$ cat config.mk
export PLATFORM = ihp-sg13g2
export DESIGN_NAME = l2_input_sched
export DESIGN_NICKNAME = d
export VERILOG_FILES = /design/src/rtl/l2_input_sched.sv
export SDC_FILE = /design/constraint.sdc
export NUM_CORES = 1
export LEC_CHECK = 0
export BUFFER_PORTS_ARGS = -buffer_cell sg13g2_buf_4
export CAP_MARGIN = 10
export CORE_AREA = 20 20 83 86
export CTS_CLUSTER_SIZE = 4
export DETAILED_ROUTE_END_ITERATION = 10
export DIE_AREA = 0 0 103 106
export PLACE_DENSITY = 0.65
export RECOVER_POWER = 100
export SLEW_MARGIN = 10
export SYNTH_ARGS = -nofsm -noshare
export SYNTH_HDL_FRONTEND = slang
export SYNTH_SLANG_ARGS = --single-unit
$ cat constraint.sdc
create_clock -name clk -period 1.5 [get_ports clk]
set_input_delay 0.225 -clock clk [delete_from_list [all_inputs] [get_ports clk]]
set_output_delay 0.225 -clock clk [all_outputs]
set_load 0.005 [all_outputs]
$ cat src/rtl/l2_input_sched.sv
// Input-side scheduler for the L2 core: picks one eligible input channel per
// transaction, pulses its ready, and holds a one-hot grant until l2_fsm finishes.
module l2_input_sched #(
    parameter int STARVE_LIMIT = 8,
    parameter int CNT_W        = 4,
    parameter int N_MSHR       = 4,
    parameter int MSHR_W       = $clog2(N_MSHR) + 1
) (
    input  logic              clk,
    input  logic              rst,
    input  logic              l2_rsp_in_valid_int,
    input  logic              l2_fwd_in_valid_int,
    input  logic              l2_cpu_req_valid_int,
    input  logic              l2_flush_valid_int,
    input  logic              l2_fence_valid_int,
    output logic              l2_rsp_in_ready_int,
    output logic              l2_fwd_in_ready_int,
    output logic              l2_cpu_req_ready_int,
    output logic              l2_flush_ready_int,
    output logic              l2_fence_ready_int,
    input  logic              ongoing_flush,
    input  logic              ongoing_fence,
    input  logic              ongoing_atomic,
    input  logic              fwd_stall,
    input  logic              set_conflict,
    input  logic              evict_stall,
    input  logic [MSHR_W-1:0] mshr_cnt,
    input  logic              sched_done,
    output logic              do_rsp,
    output logic              do_fwd,
    output logic              do_ongoing_flush,
    output logic              do_flush,
    output logic              do_fence,
    output logic              do_cpu_req,
    output logic              sched_busy,
    output logic              cpu_promoted
);

    localparam int CH_RSP    = 0;
    localparam int CH_FWD    = 1;
    localparam int CH_OFLUSH = 2;
    localparam int CH_FLUSH  = 3;
    localparam int CH_FENCE  = 4;
    localparam int CH_CPU    = 5;

    typedef enum logic {
        IDLE = 1'b0,
        BUSY = 1'b1
    } state_t;

    state_t           state_reg, state_next;
    logic [5:0]       grant_reg, grant_next;
    logic             prom_reg, prom_next;
    logic [CNT_W-1:0] age_reg, age_next;

    logic [5:0] elig;
    logic [5:0] win;
    logic       starved;
    logic       promote_win;
    logic       mshr_full;
    logic       mshr_any;

    assign mshr_full = (mshr_cnt == MSHR_W'(N_MSHR));
    assign mshr_any  = (mshr_cnt != '0);

    always_comb begin
        elig            = '0;
        elig[CH_RSP]    = l2_rsp_in_valid_int;
        elig[CH_FWD]    = l2_fwd_in_valid_int && !fwd_stall && !ongoing_atomic;
        elig[CH_OFLUSH] = ongoing_flush && mshr_any;
        elig[CH_FLUSH]  = l2_flush_valid_int && !ongoing_flush && !ongoing_atomic && mshr_full;
        elig[CH_FENCE]  = l2_fence_valid_int && !ongoing_fence && mshr_full;
        elig[CH_CPU]    = l2_cpu_req_valid_int && !set_conflict && !evict_stall &&
                          !ongoing_flush && !ongoing_fence && mshr_any;
    end

    // A starved CPU request jumps everything except responses, which must
    // always drain to avoid deadlocking the coherence protocol.
    always_comb begin
        win     = '0;
        starved = (age_reg >= CNT_W'(STARVE_LIMIT)) && elig[CH_CPU];
        if (elig[CH_RSP])         win[CH_RSP]    = 1'b1;
        else if (starved)         win[CH_CPU]    = 1'b1;
        else if (elig[CH_FWD])    win[CH_FWD]    = 1'b1;
        else if (elig[CH_OFLUSH]) win[CH_OFLUSH] = 1'b1;
        else if (elig[CH_FLUSH])  win[CH_FLUSH]  = 1'b1;
        else if (elig[CH_FENCE])  win[CH_FENCE]  = 1'b1;
        else if (elig[CH_CPU])    win[CH_CPU]    = 1'b1;
    end

    // Promotion only counts when it actually beat a normally-higher channel.
    assign promote_win = starved && !elig[CH_RSP] && (|elig[CH_FENCE:CH_FWD]);

    always_comb begin
        state_next           = state_reg;
        grant_next           = grant_reg;
        prom_next            = prom_reg;
        age_next             = age_reg;
        l2_rsp_in_ready_int  = 1'b0;
        l2_fwd_in_ready_int  = 1'b0;
        l2_flush_ready_int   = 1'b0;
        l2_fence_ready_int   = 1'b0;
        l2_cpu_req_ready_int = 1'b0;
        case (state_reg)
            IDLE: begin
                if (|win) begin
                    l2_rsp_in_ready_int  = win[CH_RSP];
                    l2_fwd_in_ready_int  = win[CH_FWD];
                    l2_flush_ready_int   = win[CH_FLUSH];
                    l2_fence_ready_int   = win[CH_FENCE];
                    l2_cpu_req_ready_int = win[CH_CPU];
                    grant_next           = win;
                    prom_next            = win[CH_CPU] && promote_win;
                    state_next           = BUSY;
                    if (win[CH_CPU])
                        age_next = '0;
                    else if (l2_cpu_req_valid_int)
                        age_next = (age_reg >= CNT_W'(STARVE_LIMIT)) ? CNT_W'(STARVE_LIMIT)
                                                                     : age_reg + CNT_W'(1);
                end
            end
            BUSY: begin
                if (sched_done) begin
                    grant_next = '0;
                    prom_next  = 1'b0;
                    state_next = IDLE;
                end
            end
            default: state_next = IDLE;
        endcase
        if (!l2_cpu_req_valid_int)
            age_next = '0;
    end

    always_ff @(posedge clk) begin
        if (rst) begin
            state_reg <= IDLE;
            grant_reg <= '0;
            prom_reg  <= 1'b0;
            age_reg   <= '0;
        end else begin
            state_reg <= state_next;
            grant_reg <= grant_next;
            prom_reg  <= prom_next;
            age_reg   <= age_next;
        end
    end

    assign do_rsp           = grant_reg[CH_RSP];
    assign do_fwd           = grant_reg[CH_FWD];
    assign do_ongoing_flush = grant_reg[CH_OFLUSH];
    assign do_flush         = grant_reg[CH_FLUSH];
    assign do_fence         = grant_reg[CH_FENCE];
    assign do_cpu_req       = grant_reg[CH_CPU];
    assign sched_busy       = (state_reg == BUSY);
    assign cpu_promoted     = prom_reg;

endmodule

==> flow_summary.ini, run 1 <==
[clock_tree]
clockBufferDepth = 2
clock_latency_ps = 170
cts_buffers = 3
htreeDepth = 1
hold_buffers = 0
cts.clk_slew.worst_paths_ps = 80
clockRootBuffer = buf_2
cts_tree = built
ctsResizeCount = 0
cts.sinks = 12
postCtsSetupRepairBufs = 0

[yosys]
synth.avg_cell_area_um2 = 13.9
synth_top_area_share_pct = 37.9
synthTopCellsByArea = dfrbpq_1 (38%), o21ai_1 (7.0%), a21oi_1 (5.8%)
ys_types = 30
yosysTopAreaCell = dfrbpq_1
yosys_warnings = 1
ys_seq_elements = 12
syn_inst = 112
syn_area_mm2 = 0.00155
seq_area_frac_synth_pct = 37.9

[sta]
hold_viol = 0
final_max_slew_viol_count = 0
finalSetupTns_ps = 0
setup_viol = 0
relSlewSlack_pct = 88.2
finClkSkew_ps = 5.24
grt_setup_unrepaired = false
period_share_pct = 91.6
min_period_ps = 1370
drv_fanout = 0
tightest_slew_ps = 296
fmaxAchievable_ghz = 0.727

[power]
power_mw = 0.659
ir_drop_mv = 1.76
leakage_nw = 114
power_density_mw_per_mm2 = 316

[min_path]
hold_path_class = in2reg

[floorplan]
die_area_mm2 = 0.0109
ios = 30
start_util_pct = 41.2
dieWidth_um = 103
taps = 0
die_h_um = 106
rows = 16
coreArea_mm2 = 0.00377

[setup_path]
worstPathMaxFanout = 4
crit_slowest_cell = dlygate4sd2_1
critPathMaxStageDelay_ps = 260
start_kind = input port
path_class = in2out
endpoint_kind = primary output
arrival_ps = 1150
crit_chain = buf_4 > or3_2 > nand4_1 > nand2_1 > nor4_1 > dlygate4sd2_1
cp.required_ps = 1270

[job]
maxCapViolations = 0

[drt]
drc = 0
route.detailed.wl_per_inst_um = 22.4
drtIter0Drc = 52
wirelength_mm = 3.55
vias_per_cell = 5.80
route.metal3.wl_mm = 1.51
vias = 917
wl_metal2_mm = 2.02
metal4WireLength_um = 13
ant_nets = 0
dr.pass1.iters = 4

[placement]
dp_hpwl_mm = 2.97
port-buffer-count = 29
gp_congestion = 0.528

[final_layout]
layout-drive-gt1-share_pct = 18.4
fin_nets = 177
largest_reg_flops = 6
antennaDiodeCount = 0
area_delta_synth_final_pct = 34.2

[global_routing]
antenna_found_initial = 0
grtUsageTotal_pct = 4.84
grt_max_degree = 9
grt_overflow_total = 0
grt_pass1_vias = 930
grt_pass1_wl_mm = 5.73

[status]
status = finished clean
worst max-delay path, delay by kind of cell:
| kind | cells | cell delay (ps) |
|---|---|---|
| AND/OR/NAND/NOR | 4 | 600 |
| buffers and inverters | 2 | 330 |
final cells by class:
cell class | count | area (µm²)
repair buffers | 34 | 457
clock buffers | 3 | 27.2
flip-flops and latches | 12 | 588
tie cells | 12 | 87.1
multi-input cells | 89 | 880
inverters | 8 | 45.4
fillers | 225 | 1690
metal layers:
| layer | vias up | GRT usage, % | share of wire (%) |
|---|---|---|---|
| Metal5 | - | 0 | 0 |
| Metal4 | 0 | 0 | 0.37 |
| Metal3 | 6 | 7.31 | 43 |
| Metal2 | 415 | 12.9 | 57 |
| Metal1 | 496 | - | - |
logic make-up after synthesis:
logic type / Yosys count / share of synthesized area (%)
compound gates: 29 / 18.8
buf+inv: 10 / 5.02
flops: 12 / 37.9
mux: 1 / 1.17
other cells: 1 / 0.467
simple gates: 59 / 36.7
worst paths after layout:
check,from,slack [ps],end,cells after the start
max,mshr_cnt[2],130,l2_fence_ready_int,6
min reg2reg,cpu_promoted$_SDFFE_PP0P_,310,cpu_promoted$_SDFFE_PP0P_,2
min,rst,290,grant_reg[2]$_SDFFE_PP0P_,4
max reg2reg,age_reg[3]$_SDFFE_PP0P_,240,age_reg[1]$_SDFFE_PP0P_,6
synthesized netlist by cell type:
cell       n
a21o_1     1
a21oi_1   10
a221oi_1   4
a22oi_1    2
and2_1     2
and3_1     1
buf_2      1
buf_8      1
dfrbpq_1  12
inv_1      7
inv_2      1
mux2_1     1
nand2_1   11
nand2b_1   2
nand2b_2   1
nand3_1    6
nand4_1    5
nor2_1    11
nor2_2     1
nor2b_1    5
nor3_1     2
nor4_1     3
nor4_2     1
o21ai_1   12
or2_1      1
or2_2      1
or3_2      2
or4_1      3
or4_2      1
tiehi      1
report_power, final:
group | total, mW | internal, mW | switching (mW)
clock | 0.110 | 0.0403 | 0.0700
combinational | 0.104 | 0.0505 | 0.0538
sequential | 0.444 | 0.439 | 0.00527
through the flow:
| step | utilization [%] | hold slack, ps | cells | cell area [µm²] | setup slack (ps) |
|---|---|---|---|---|---|
| floorplan | - | 280 | 123 | 1630 | 331 |
| global placement | 54.5 | 304 | 155 | 2060 | 142 |
| detailed placement | 54.5 | 293 | 155 | 2060 | 87.0 |
| CTS | 55.2 | 292 | 158 | 2080 | 147 |
| global route | 55.2 | 295 | 158 | 2080 | 55.5 |
| finish | 55.2 | 293 | 158 | 2080 | 125 |
layout by cell type, fill, tap and decap left out, drive strengths merged, types with 2 or more instances in the layout:
cell / n
tiehi: 12
a221oi: 4
dfrbpq: 12
nor3: 2
nand2: 11
nand3: 6
nor2b: 5
nand4: 5
nand2b: 3
or3: 2
a22oi: 2
buf: 26
or4: 4
o21ai: 12
dlygate4sd2: 10
or2: 2
a21oi: 10
nor2: 12
inv: 8
and2: 2
nor4: 4
Note: power is estimated with default switching activity, not from simulation.
==> run 2, diff against run 1 <==
Settings changed: BUFFER_PORTS_ARGS -buffer_cell sg13g2_buf_4 to not set, DONT_BUFFER_PORTS set to 1, PLACE_DENSITY 0.65 to 0.56.
==> run 2 against run 1 <==
Maximum frequency is 2.2% higher. Critical endpoint is now l2_flush_ready_int. First-iteration DRC count is 46% lower. Global-route usage is 0.29 points lower. Sequential power hardly changed. Highest routed layer unchanged. Largest cell class unchanged. Largest power group unchanged. Utilization is 11 points lower. Clock-buffer cell count stayed put.
==> flow_summary.ini, run 2 (synthesized netlist as in run 1, its figures left out) <==
[setup_path]
worstPathMaxFanout = 7
crit_slowest_cell = nor4_1
rr_endpoint = age_reg[1]$_SDFFE_PP0P_
endpoint_kind = primary output
cp.required_ps = 1270
r2r_slack_ps = 220
r2r_cells = 6
path_class = reg2out
crit_chain = nor2_1 > nand2_1 > nor4_1 > buf_1
cp-endpoint = l2_flush_ready_int
critPathMaxStageDelay_ps = 360
start_kind = flop
startpoint = sched_busy$_SDFF_PP0_
arrival_ps = 1120
reg2reg_from = age_reg[3]$_SDFFE_PP0P_

[drt]
drtIter0Drc = 28
vias = 822
vias_per_cell = 6.42
dr.pass1.iters = 4
wl_metal2_mm = 1.70
route.detailed.wl_per_inst_um = 25.6
metal4WireLength_um = 17
wirelength_mm = 3.27
ant_nets = 0
route.metal3.wl_mm = 1.55
drc = 0

[clock_tree]
clockBufferDepth = 2
cts_buffers = 3
postCtsSetupRepairBufs = 0
clockRootBuffer = buf_2
cts.clk_slew.worst_paths_ps = 70
clock_latency_ps = 170
ctsResizeCount = 0
cts_tree = built
cts.sinks = 12
htreeDepth = 1
hold_buffers = 0

[sta]
finalSetupTns_ps = 0
min_period_ps = 1340
grt_setup_unrepaired = false
fmaxAchievable_ghz = 0.744
period_share_pct = 89.6
final_max_slew_viol_count = 0
hold_viol = 0
finClkSkew_ps = 1.31
setup_viol = 0
relSlewSlack_pct = 84.8
hold_ws_ps = 199
drv_fanout = 0
tightest_slew_ps = 381

[global_routing]
grt_max_degree = 9
antenna_found_initial = 0
grt_pass1_wl_mm = 5.31
grt_pass1_vias = 823
grt_overflow_total = 0
grtUsageTotal_pct = 4.55

[floorplan]
ios = 30
coreArea_mm2 = 0.00377
start_util_pct = 41.2
die_area_mm2 = 0.0109
die_h_um = 106
dieWidth_um = 103
taps = 0
rows = 16

[final_layout]
largest_reg_flops = 6
utilization_pct = 43.9
antennaDiodeCount = 0
final-instance-count-excl-fill = 128
fin_nets = 147
final_cell_mix = o21ai_1 (12), dfrbpq_1 (12), tiehi (12)
layout-drive-gt1-share_pct = 8.59
area_delta_synth_final_pct = 6.66
stdcell_area_mm2 = 0.00166

[power]
ir_drop_mv = 1.79
swShare_pct = 18.4
power_switching_mw = 0.114
leakage_nw = 134
p_int_mw = 0.504
sequentialPowerShare_pct = 72.3
power_density_mw_per_mm2 = 373
clkPwrFrac_pct = 17.0
combPwrFrac_pct = 10.6

[placement]
dp_hpwl_mm = 2.75
port-buffer-count = 0
placed_cells = 125
place_area_mm2 = 0.00163
gp_congestion = 0.508

[job]
maxCapViolations = 0

[min_path]
hold_depth = 3
hold_path_class = in2reg

[status]
status = finished clean
## run 2: worst min path at each step
stage | from | end | slack (ps)
2_1_floorplan | cpu_promoted$_SDFFE_PP0P_ | cpu_promoted$_SDFFE_PP0P_ | 280
3_3_place_gp | age_reg[2]$_SDFFE_PP0P_ | age_reg[2]$_SDFFE_PP0P_ | 300
3_5_place_dp | age_reg[2]$_SDFFE_PP0P_ | age_reg[2]$_SDFFE_PP0P_ | 300
4_1_cts | rst | grant_reg[2]$_SDFFE_PP0P_ | 200
5_1_grt | rst | grant_reg[2]$_SDFFE_PP0P_ | 190
6_report | rst | grant_reg[2]$_SDFFE_PP0P_ | 200
## run 2: area by class of cell
class,instances,area [µm²]
multi-input cells,89,880
tie cells,12,87.1
repair buffers,4,29.0
fillers,248,2120
clock buffers,3,27.2
flip-flops and latches,12,588
inverters,8,45.4
## run 2: critical path, delay by kind of cell (launching register included)
kind | cells | cell delay, ps
flops | 1 | 250
buf+inv | 1 | 160
simple gates | 3 | 550
## run 2: metal layers
metal / vias to the layer above / global-route usage, % / share of wire (%)
Metal1: 439 / - / -
Metal4: 0 / 0 / 0.52
Metal3: 6 / 7.44 / 47
Metal5: - / 0 / 0
Metal2: 377 / 11.3 / 52
## run 2: power groups by stage
stage	logic [mW]	clock network (mW)	registers [mW]
3_3_place_gp	0.0643	0	0.456
5_1_grt	0.0751	0.122	0.447
6_report	0.0657	0.105	0.447
3_5_place_dp	0.0645	0	0.456
4_1_cts	0.0650	0.107	0.447
2_1_floorplan	0.0585	0	0.453
## run 2: metrics by stage
stage / setup WS, ps / total power, mW
floorplan: 331 / 0.512
global placement: 207 / 0.520
detailed placement: 178 / 0.521
CTS: 145 / 0.620
global route: 9.41 / 0.644
finish: 155 / 0.618
